[src/rtl/mem_arb_pkg.sv]
// Shared types and constants for the memory-port arbiter.
package mem_arb_pkg;

  typedef enum logic [1:0] {
    IDLE,
    WAIT_IF,
    WAIT_DM,
    DROP_IF
  } arb_state_e;

  localparam int unsigned DATA_W_DEF = 32;
  localparam int unsigned STRB_W     = DATA_W_DEF / 8;

endpackage

[src/rtl/mem_port_arbiter.sv]
// Shares one memory port between instruction fetch and data access, with
// data priority bounded by a starvation limit and flush-aware fetch drop.
module mem_port_arbiter
  import mem_arb_pkg::*;
#(
  parameter int unsigned ADDR_W     = 32,
  parameter int unsigned DATA_W     = 32,
  parameter int unsigned STARVE_MAX = 4
) (
  input  logic                  clk,
  input  logic                  rst_n,
  input  logic                  flush,
  input  logic                  if_req,
  input  logic [ADDR_W-1:0]     if_addr,
  output logic                  if_valid,
  output logic [DATA_W-1:0]     if_rdata,
  output logic                  if_stall,
  input  logic                  dm_req,
  input  logic [DATA_W/8-1:0]   dm_we,
  input  logic [ADDR_W-1:0]     dm_addr,
  input  logic [DATA_W-1:0]     dm_wdata,
  output logic                  dm_valid,
  output logic [DATA_W-1:0]     dm_rdata,
  output logic                  dm_stall,
  output logic                  mem_req,
  output logic [DATA_W/8-1:0]   mem_we,
  output logic [ADDR_W-1:0]     mem_addr,
  output logic [DATA_W-1:0]     mem_wdata,
  input  logic                  mem_gnt,
  input  logic                  mem_rvalid,
  input  logic [DATA_W-1:0]     mem_rdata
);

  localparam int unsigned     CNT_W      = $clog2(STARVE_MAX + 1);
  localparam logic [CNT_W-1:0] STARVE_LIM = CNT_W'(STARVE_MAX);

  arb_state_e       state_q, state_d;
  logic [CNT_W-1:0] starve_q, starve_d;
  logic             if_ok, sel_dm, sel_if;

  always_comb begin
    if_ok  = if_req && !flush;
    sel_dm = dm_req && !(if_ok && (starve_q == STARVE_LIM));
    sel_if = !sel_dm && if_ok;
  end

  always_comb begin
    mem_we    = sel_dm ? dm_we : '0;
    mem_addr  = sel_dm ? dm_addr : if_addr;
    mem_wdata = dm_wdata;
    if_rdata  = mem_rdata;
    dm_rdata  = mem_rdata;
  end

  always_comb begin
    state_d  = state_q;
    starve_d = starve_q;
    mem_req  = 1'b0;
    if_valid = 1'b0;
    dm_valid = 1'b0;
    unique case (state_q)
      IDLE: begin
        mem_req = sel_dm || sel_if;
        if (!if_ok) starve_d = '0;
        if (mem_gnt && sel_dm) begin
          state_d = WAIT_DM;
          if (if_ok && (starve_q != STARVE_LIM)) starve_d = starve_q + CNT_W'(1);
        end else if (mem_gnt && sel_if) begin
          state_d  = WAIT_IF;
          starve_d = '0;
        end
      end
      WAIT_DM: begin
        if (mem_rvalid) begin
          dm_valid = 1'b1;
          state_d  = IDLE;
        end
      end
      WAIT_IF: begin
        // A flush coincident with the response discards it without detouring via DROP_IF.
        if (mem_rvalid) begin
          if_valid = !flush;
          state_d  = IDLE;
        end else if (flush) begin
          state_d = DROP_IF;
        end
      end
      DROP_IF: begin
        if (mem_rvalid) state_d = IDLE;
      end
      default: state_d = IDLE;
    endcase
    if (!rst_n) begin
      mem_req  = 1'b0;
      if_valid = 1'b0;
      dm_valid = 1'b0;
    end
  end

  always_comb begin
    if_stall = if_req && !if_valid;
    dm_stall = dm_req && !dm_valid;
  end

  always_ff @(posedge clk or negedge rst_n) begin
    if (!rst_n) begin
      state_q  <= IDLE;
      starve_q <= '0;
    end else begin
      state_q  <= state_d;
      starve_q <= starve_d;
    end
  end

endmodule
[config.mk]
export PLATFORM = ihp-sg13g2
export DESIGN_NAME = mem_port_arbiter
export DESIGN_NICKNAME = d
export VERILOG_FILES = /design/src/rtl/mem_arb_pkg.sv /design/src/rtl/mem_port_arbiter.sv
export SDC_FILE = /design/constraint.sdc
export NUM_CORES = 1
export LEC_CHECK = 0
export BUFFER_PORTS_ARGS = -buffer_cell sg13g2_buf_2
export CAP_MARGIN = 20
export CORE_AREA = 18 18 112 115
export CTS_CLUSTER_DIAMETER = 30
export DETAILED_ROUTE_END_ITERATION = 8
export DIE_AREA = 0 0 130 133
export PLACE_DENSITY_LB_ADDON = 0.08
export SLEW_MARGIN = 20
export SYNTH_ARGS = -nofsm -noshare
export SYNTH_HDL_FRONTEND = slang
export SYNTH_SLANG_ARGS = --single-unit
[constraint.sdc]
create_clock -name clk -period 1.65 [get_ports clk]
set_input_delay 0.495 -clock clk [delete_from_list [all_inputs] [get_ports clk]]
set_output_delay 0.495 -clock clk [all_outputs]
set_load 0.01 [all_outputs]
==> results of run 1 <==
[worst reg2reg max path, stage delays in order (launching register included)]
cell and delay, ns:
dfrbpq_1 0.23, nor2_1 0.20, nand3_1 0.19, nor4_1 0.17, a21o_1 0.11
[through the flow]
stage,cell area [um^2],setup TNS (ns),power (mW)
finish,2640,-4.42,0.604
global route,2640,-6.22,0.644
CTS,2570,-4.26,0.602
detailed placement,2470,-4.40,0.490
global placement,2470,-3.39,0.490
floorplan,2150,-0.232,0.431
[state kept, by name, indices dropped and copies added (netlist names)]
register,cells
starve_q,3
state_q,2
[how the worst max path moves through the flow]
stage	startpoint	to	slack, ns	cells past startpoint
5_1_grt	flush	mem_addr[22]	-0.19	8
2_1_floorplan	flush	mem_addr[10]	-0.01	6
3_5_place_dp	flush	mem_addr[3]	-0.15	7
3_3_place_gp	flush	mem_addr[21]	-0.13	7
6_report	flush	mem_addr[1]	-0.15	8
4_1_cts	flush	mem_addr[20]	-0.15	7
[layer usage]
metal	GRT usage (%)	routed length (um)	up-vias
Metal4	0.362	80	0
Metal5	0	0	-
Metal3	8.53	3200	32
Metal2	13.2	3940	600
Metal1	-	-	593
[cells by family after synthesis]
logic type	after synthesis	synth area share, %
buf+inv	106	41.4
mux	33	28.5
simple gates	24	11.0
compound gates	15	7.01
flops	5	11.4
xor+xnor	1	0.676
[power by group through the flow]
stage	Clock, mW	Combinational [mW]	Sequential [mW]
CTS	0.106	0.291	0.205
detailed placement	0	0.284	0.206
global placement	0	0.284	0.206
global route	0.115	0.322	0.206
floorplan	0	0.228	0.203
finish	0.102	0.297	0.204
[timing repair]
action / CTS / global route
setup endpoints to repair: 36 / 36
setup buffers: 2 / 2
hold buffers: 0 / 0
resized for setup: 3 / 6
pin swaps: 0 / 2
[layout make-up]
| type | count | area, um^2 | area share [%] |
|---|---|---|---|
| repair buffers | 134 | 1300 | 49.2 |
| multi-input cells | 73 | 1010 | 38.4 |
| clock buffers | 3 | 43.5 | 1.65 |
| flip-flops and latches | 5 | 245 | 9.28 |
| clock inverters | 1 | 5.44 | 0.206 |
| inverters | 6 | 32.7 | 1.24 |
[cells in the mapped netlist (2+ instances only)]
cell type  count
and2_1         4
inv_1          6
a21o_1         3
mux2_2         7
a21oi_1        2
nor2b_1        2
a22oi_1        2
nor4_1         4
o21ai_1        8
nand3_1        2
dfrbpq_1       5
nand2_1        4
buf_16         3
nor2_1         3
buf_1         96
mux2_1        26
[cells in the final DEF (no fill, tap or decap), drive strengths merged, types with 2 or more instances in the layout]
| cell | count |
|---|---|
| nor2b | 2 |
| dfrbpq | 5 |
| nor4 | 5 |
| a22oi | 2 |
| a21o | 3 |
| mux2 | 33 |
| buf | 137 |
| nand3 | 2 |
| nand2 | 4 |
| inv | 7 |
| and2 | 4 |
| nor2 | 4 |
| o21ai | 8 |
| a21oi | 2 |
==> results.json, run 1 <==
{
  "syn_area_um2": 2150,
  "synth_cell_types": 23,
  "finalCriticalPeriod_ns": 1.80,
  "yosysWarnings": 1,
  "rr_startpoint": "state_q[0]",
  "fin_skew_ns": 0.00274,
  "powerDensity_nw_per_um2": 229,
  "dr.first_iter.drc_count": 56,
  "cts_made_buffers": 3,
  "wire_per_inst_um": 32.5,
  "syn2layout_area_growth_pct": 22.9,
  "path_max_fanout": 8,
  "fmax_ghz": 0.557,
  "p_leak_nw": 407,
  "synth.top_cell.area_share_pct": 32.5,
  "ir_drop_v": 0.00167,
  "worst_pin_slew_ns": 0.205,
  "drv_fanout": 0,
  "ant_nets": 0,
  "gp_congestion": 0.626,
  "cts_root_buf": "buf_4",
  "status": "finished, violations left",
  "dr.pass1.iters": 3,
  "setup_viol": 36,
  "syn_avg_cell_area_um2": 11.7,
  "cpPeakStageDelay_ns": 0.15,
  "grt_overflow_total": 0,
  "cp.required_ns": 1.15,
  "tap_cells": 0,
  "maxCapViolations": 0,
  "min_from": "starve_q[2]",
  "cts_tree": "built",
  "drcViolationCount": 0,
  "syn_inst": 184,
  "yosys-top-cells-area": "buf_1, mux2_1, dfrbpq_1, mux2_2, buf_16",
  "hold_class": "reg -> reg",
  "rsz0062_at_grt": "yes",
  "reg2reg_slack_ns": 0.63,
  "relSlewSlack_pct": 91.8,
  "grt_pass1_vias": 1354,
  "portBuffers": 115,
  "finalHoldViolCount": 0,
  "cp-end-kind": "primary output",
  "grt_pass1_wl_um": 10100,
  "dieHeight_um": 133,
  "drt_wl_total_um": 7220,
  "cts_num_sinks": 5,
  "hold_slack_ns": 0.336,
  "dpl.cell_count": 214,
  "finalNetCount": 362,
  "num_vias": 1225,
  "path_cells": "buf_8 > nand2b_2 > nor4_2 > nor2_2 > buf_8 > buf_8 > mux2_2 > buf_8",
  "power.internal_mw": 0.428,
  "arrival_ns": 1.30,
  "switching_power_mw": 0.175,
  "seqPwrFrac_pct": 33.8,
  "synth_top_cell_by_area": "buf_1",
  "die_area_um2": 17300,
  "critPathBufInv": 4,
  "syn_nets": 323,
  "fin_util_pct": 29.8,
  "worstSkewPairLatency_ns": 0.16,
  "fillers": 619,
  "whs_path_depth": 1,
  "slowest_stage": "nor4_2",
  "clk_pin_slew_worst_paths_ns": 0.03,
  "final_max_slew_viol_count": 0,
  "dpl.hpwl_um": 6390,
  "pwr-share-clk_pct": 17.0,
  "fp.coreArea_um2": 8850,
  "rows": 25,
  "critPathKind": "in -> out",
  "fin_crit_sh_pct": 109,
  "crit_path_frequent_cell": "buf_8",
  "drive_gt1_share_pct": 61.3,
  "ys_seq_area_share_pct": 11.4,
  "setup_slack_ns": -0.147,
  "grt_usage_pct": 5.34,
  "grt_max_degree": 9,
  "violations": "negative setup slack",
  "h-tree-depth": 1,
  "synth-main-ff-cell": "dfrbpq_1",
  "vias_per_cell": 5.52,
  "ys_seq_elements": 5,
  "dp_slack_ns": -0.154,
  "max-clock-path-buffers": 2,
  "die-width_um": 130,
  "stdcell_count": 222,
  "ios": 276,
  "antenna_found_initial": 0,
  "r2r_cells": 4,
  "diodes": 0,
  "worst_r2r_endpoint": "starve_q[2]",
  "min_to": "starve_q[2]",
  "start_kind": "input port",
  "swShare_pct": 29.0,
  "critPathTopFamily": "simple AND/OR/NAND/NOR gates",
  "initial_core_util_pct": 24.3,
  "power_frac_comb_pct": 49.3
}
(Power assumes the default switching activity.)
==> run 2: changes to the inputs <==
--- a/config.mk
+++ b/config.mk
@@ -11,7 +11,7 @@
 export CTS_CLUSTER_DIAMETER = 30
 export DETAILED_ROUTE_END_ITERATION = 8
 export DIE_AREA = 0 0 130 133
-export PLACE_DENSITY_LB_ADDON = 0.08
+export PLACE_DENSITY_LB_ADDON = 0.15
 export SLEW_MARGIN = 20
 export SYNTH_ARGS = -nofsm -noshare
 export SYNTH_HDL_FRONTEND = slang
==> run 2 against run 1 <==
  * The run still ends with negative setup slack unresolved
  * Combinational power is 5% higher
  * Critical path type unchanged
  * Clock power hardly changed
  * Clock skew is 0.0014 ns higher
==> results.json, run 2 (synthesized netlist as in run 1, its figures left out) <==
{
  "ios": 276,
  "initial_core_util_pct": 24.3,
  "dpl.hpwl_um": 5990,
  "dieHeight_um": 133,
  "portBuffers": 115,
  "dr.pass1.iters": 4,
  "dr.first_iter.drc_count": 71,
  "fp.coreArea_um2": 8850,
  "final_common_cell": "buf_2",
  "wire_per_inst_um": 30.5,
  "whs_path_depth": 1,
  "largest_reg_flops": 3,
  "grt_pass1_wl_um": 10100,
  "finalHoldViolCount": 0,
  "finalNetCount": 375,
  "ant_nets": 0,
  "syn2layout_area_growth_pct": 31.6,
  "rows": 25,
  "tap_cells": 0,
  "fmax_ghz": 0.526,
  "setup_viol": 37,
  "reg2reg_slack_ns": 0.15,
  "drcViolationCount": 0,
  "top_register": "starve_q",
  "maxCapViolations": 0,
  "critPathKind": "in -> out",
  "powerDensity_nw_per_um2": 220,
  "arrival_ns": 1.41,
  "largestRegisters": "starve_q x3, state_q x2",
  "r2r_cells": 16,
  "clk_pin_slew_worst_paths_ns": 0.03,
  "die_area_um2": 17300,
  "cts_tree": "built",
  "dpl.cell_count": 215,
  "dp_slack_ns": -0.139,
  "relSlewSlack_pct": 91.2,
  "cts_made_buffers": 3,
  "power_mw": 0.621,
  "grt_overflow_total": 0,
  "start_kind": "input port",
  "cp.required_ns": 1.15,
  "ir_drop_v": 0.00330,
  "cp-end-kind": "primary output",
  "violations": "negative setup slack",
  "finalCriticalPeriod_ns": 1.90,
  "grt_pass1_vias": 1357,
  "path_max_fanout": 8,
  "rr_startpoint": "starve_q[2]",
  "p_leak_nw": 401,
  "fin_skew_ns": 0.00415,
  "final.setup.tns_ns": -8.31,
  "fillers": 601,
  "min_from": "starve_q[2]",
  "drt_wl_total_um": 7180,
  "worstSkewPairLatency_ns": 0.16,
  "setup_slack_ns": -0.251,
  "drive_gt1_share_pct": 59.6,
  "layout_common_cells": "buf_2, mux2_1, buf_1",
  "cts_num_sinks": 5,
  "vias_per_cell": 5.37,
  "cts_root_buf": "buf_4",
  "worst_r2r_endpoint": "state_q[1]",
  "status": "finished, violations left",
  "hold_slack_ns": 0.333,
  "fin_crit_sh_pct": 115,
  "die-width_um": 130,
  "cts_hold_buf": 0,
  "max-clock-path-buffers": 2,
  "stdcell_count": 235,
  "h-tree-depth": 1,
  "rsz0062_at_grt": "yes",
  "num_vias": 1262,
  "gp_congestion": 0.591,
  "diodes": 0,
  "antenna_found_initial": 0,
  "final_max_slew_viol_count": 0,
  "hold_class": "reg -> reg",
  "min_to": "starve_q[2]",
  "grt_max_degree": 9,
  "grt_usage_pct": 5.34,
  "worst_pin_slew_ns": 0.220,
  "drv_fanout": 0
}
==> run 2: changes by cell type in the layout (fill, tap and decap cells not counted) <==
cell,delta
buf_1,+9
buf_16,+2
buf_2,+3
buf_4,-3
buf_8,+2
==> run 2: worst max-delay path by stage <==
stage | from | to | cells past startpoint
after floorplan | flush | mem_addr[10] | 6
after global placement | flush | mem_addr[5] | 7
after detailed placement | flush | mem_addr[14] | 8
after CTS | flush | mem_addr[13] | 8
after global routing | flush | mem_addr[15] | 9
final | flush | mem_addr[19] | 9
==> run 2: per-stage QoR <==
step	util, %	area [um^2]
finish	31.9	2830
CTS	31.4	2780
global placement	28.7	2540
global route	31.9	2830
detailed placement	28.7	2540
floorplan	-	2150
==> run 2: power breakdown <==
part	internal (mW)	total, mW	switching, mW
registers	0.188	0.203	0.0147
logic	0.186	0.313	0.127
clock network	0.0680	0.105	0.0366
total	0.442	0.621	0.178
==> run 2: repair_timing <==
action / 4_1_cts / 5_1_grt
resized for setup: 7 / 6
pin swaps: 1 / 1
hold endpoints to repair: 0 / 0
setup buffers: 16 / 2
endpoints found under the setup margin: 36 / 37
==> run 2: final cells by class <==
class	instances	area (um^2)	share of cell area, %
clock inverter	1	5.44	0.193
sequential	5	245	8.67
clock buffer	3	43.5	1.54
multi-input combinational	73	1010	35.8
inverter	6	32.7	1.16
timing repair buffer	147	1490	52.6
==> run 2: worst max-delay path, stage by stage <==
cell	delay, ns
buf_16	0.06
nand2b_2	0.11
nor4_2	0.17
buf_1	0.11
nor2_2	0.05
buf_2	0.08
buf_8	0.09
mux2_1	0.15
buf_2	0.09
==> run 2: layer usage <==
metal	up-vias	routed length, um	track usage (%)
Metal4	0	37	0.167
Metal1	622	-	-
Metal3	16	3010	8.27
Metal2	624	4130	13.7
Metal5	-	0	0
==> run 3: changes to the inputs <==
--- a/config.mk
+++ b/config.mk
@@ -12,6 +12,8 @@
 export DETAILED_ROUTE_END_ITERATION = 8
 export DIE_AREA = 0 0 130 133
 export PLACE_DENSITY_LB_ADDON = 0.15
+export REMOVE_ABC_BUFFERS = 1
+export SKIP_LAST_GASP = 1
 export SLEW_MARGIN = 20
 export SYNTH_ARGS = -nofsm -noshare
 export SYNTH_HDL_FRONTEND = slang
==> run 3 against run 2 <==
  * Critical path type unchanged
  * Global-route usage is 4.8 points higher
  * Sequential power about the same
  * The flow still finishes with violations (negative setup slack)
  * Die area unchanged
==> results.json, run 3 (synthesized netlist as in run 1, its figures left out) <==
{
  "maxCapViolations": 0,
  "num_vias": 1386,
  "dr_wl_metal3_um": 8570,
  "reg2reg_slack_ns": 0.13,
  "multiInputGateArea_um2": 1010,
  "regArea_um2": 245,
  "fin_skew_ns": 0.00201,
  "worst_pin_slew_ns": 0.197,
  "dp_slack_ns": -0.135,
  "status": "finished, violations left",
  "fp.coreArea_um2": 8850,
  "rows": 25,
  "portBuffers": 115,
  "cts_tree": "built",
  "setup_slack_ns": -0.227,
  "ir_drop_v": 0.00187,
  "tap_cells": 0,
  "dpl.hpwl_um": 12200,
  "diodes": 0,
  "final_common_cell": "buf_2",
  "arrival_ns": 1.38,
  "clk_pin_slew_worst_paths_ns": 0.03,
  "worst_r2r_endpoint": "state_q[1]",
  "finalCriticalPeriod_ns": 1.88,
  "slowest_stage": "nor4_2",
  "final_max_slew_viol_count": 0,
  "cpPeakStageDelay_ns": 0.15,
  "cp.required_ns": 1.15,
  "vias_per_cell": 5.92,
  "antenna_found_initial": 0,
  "drt_wl_total_um": 13400,
  "wire_per_inst_um": 57.2,
  "path_max_fanout": 8,
  "p_leak_nw": 398,
  "grt_overflow_total": 0,
  "min_from": "starve_q[2]",
  "setup_viol": 37,
  "ant_nets": 0,
  "r2r_cells": 17,
  "cp-end-kind": "primary output",
  "worstSkewPairLatency_ns": 0.16,
  "gp_congestion": 0.623,
  "drive_gt1_share_pct": 58.1,
  "critPathKind": "in -> out",
  "initial_core_util_pct": 24.3,
  "min_to": "starve_q[2]",
  "final.setup.tns_ns": -7.37,
  "crit_path_frequent_cell": "buf_16",
  "ios": 276,
  "wl_metal4_um": 117,
  "critPathBufInv": 5,
  "rsz0062_at_grt": "yes",
  "design_area_um2": 2800,
  "wl_metal2_um": 3940,
  "syn2layout_area_growth_pct": 30.3,
  "fin_crit_sh_pct": 114,
  "largestRegisters": "starve_q x3, state_q x2",
  "critPathTopFamily": "buffers and inverters",
  "cts_made_buffers": 3,
  "violations": "negative setup slack",
  "whs_path_depth": 1,
  "grt_pass1_wl_um": 16800,
  "postPlaceCellArea_um2": 2530,
  "drv_fanout": 0,
  "layout_common_cells": "buf_2, mux2_1, buf_1",
  "relSlewSlack_pct": 92.2,
  "path_cells": "buf_16 > nand2b_2 > nor4_2 > buf_1 > nor2_2 > buf_8 > buf_16 > mux2_1 > buf_2",
  "powerDensity_nw_per_um2": 219,
  "grt_max_degree": 9,
  "dr.first_iter.drc_count": 76,
  "cts_num_sinks": 5,
  "hold_class": "reg -> reg",
  "fmax_ghz": 0.533,
  "max-clock-path-buffers": 2,
  "rr_startpoint": "starve_q[2]",
  "die-width_um": 130,
  "drcViolationCount": 0,
  "die_area_um2": 17300,
  "dr.pass1.iters": 4,
  "fillers": 606,
  "finalNetCount": 374,
  "hold_slack_ns": 0.338,
  "start_kind": "input port",
  "grt_pass1_vias": 1499,
  "finalHoldViolCount": 0,
  "dieHeight_um": 133,
  "grt_usage_pct": 10.1,
  "largest_reg_flops": 3,
  "cts_root_buf": "buf_4",
  "power_mw": 0.613,
  "h-tree-depth": 1,
  "top_register": "starve_q"
}
run 3: what timing repair did:
| item | in CTS | in global routing |
|---|---|---|
| hold buffers | 0 | 0 |
| endpoints found under the hold margin | 0 | 0 |
| cloned | 0 | 0 |
| setup endpoints to repair | 36 | 37 |
| setup buffers | 16 | 1 |
| resized for setup | 7 | 2 |
| pin swaps | 0 | 2 |
run 3: metrics by stage:
step	std cells	util, %
2_1_floorplan	84	-
3_3_place_gp	216	28.6
3_5_place_dp	216	28.6
4_1_cts	235	31.4
5_1_grt	234	31.6
6_report	234	31.6
run 3: cell type report:
cell class	count	share of cell area [%]
clock buffers	3	1.56
inverters	6	1.17
flip-flops and latches	5	8.76
multi-input cells	73	36.2
repair buffers	146	52.1
clock inverters	1	0.195
run 3: metal layers:
metal,track usage [%],share of wire (%)
Metal2,13.4,29
Metal3,23.3,64
Metal4,0.0278,0.87
Metal5,1.82,5.7
run 3: how the worst max path moves through the flow:
stage	start	end	slack (ns)	depth (start not counted)
floorplan	flush	mem_addr[0]	-0.36	4
global placement	flush	mem_addr[21]	-0.11	8
CTS	flush	mem_addr[21]	-0.13	8
finish	flush	mem_addr[21]	-0.23	9
detailed placement	flush	mem_addr[21]	-0.14	8
global route	flush	state_q[1]	-0.28	18
run 3: power breakdown:
part	total [mW]	switching, mW	internal (mW)
registers	0.204	0.0152	0.188
clock network	0.0999	0.0316	0.0679
logic	0.310	0.127	0.183
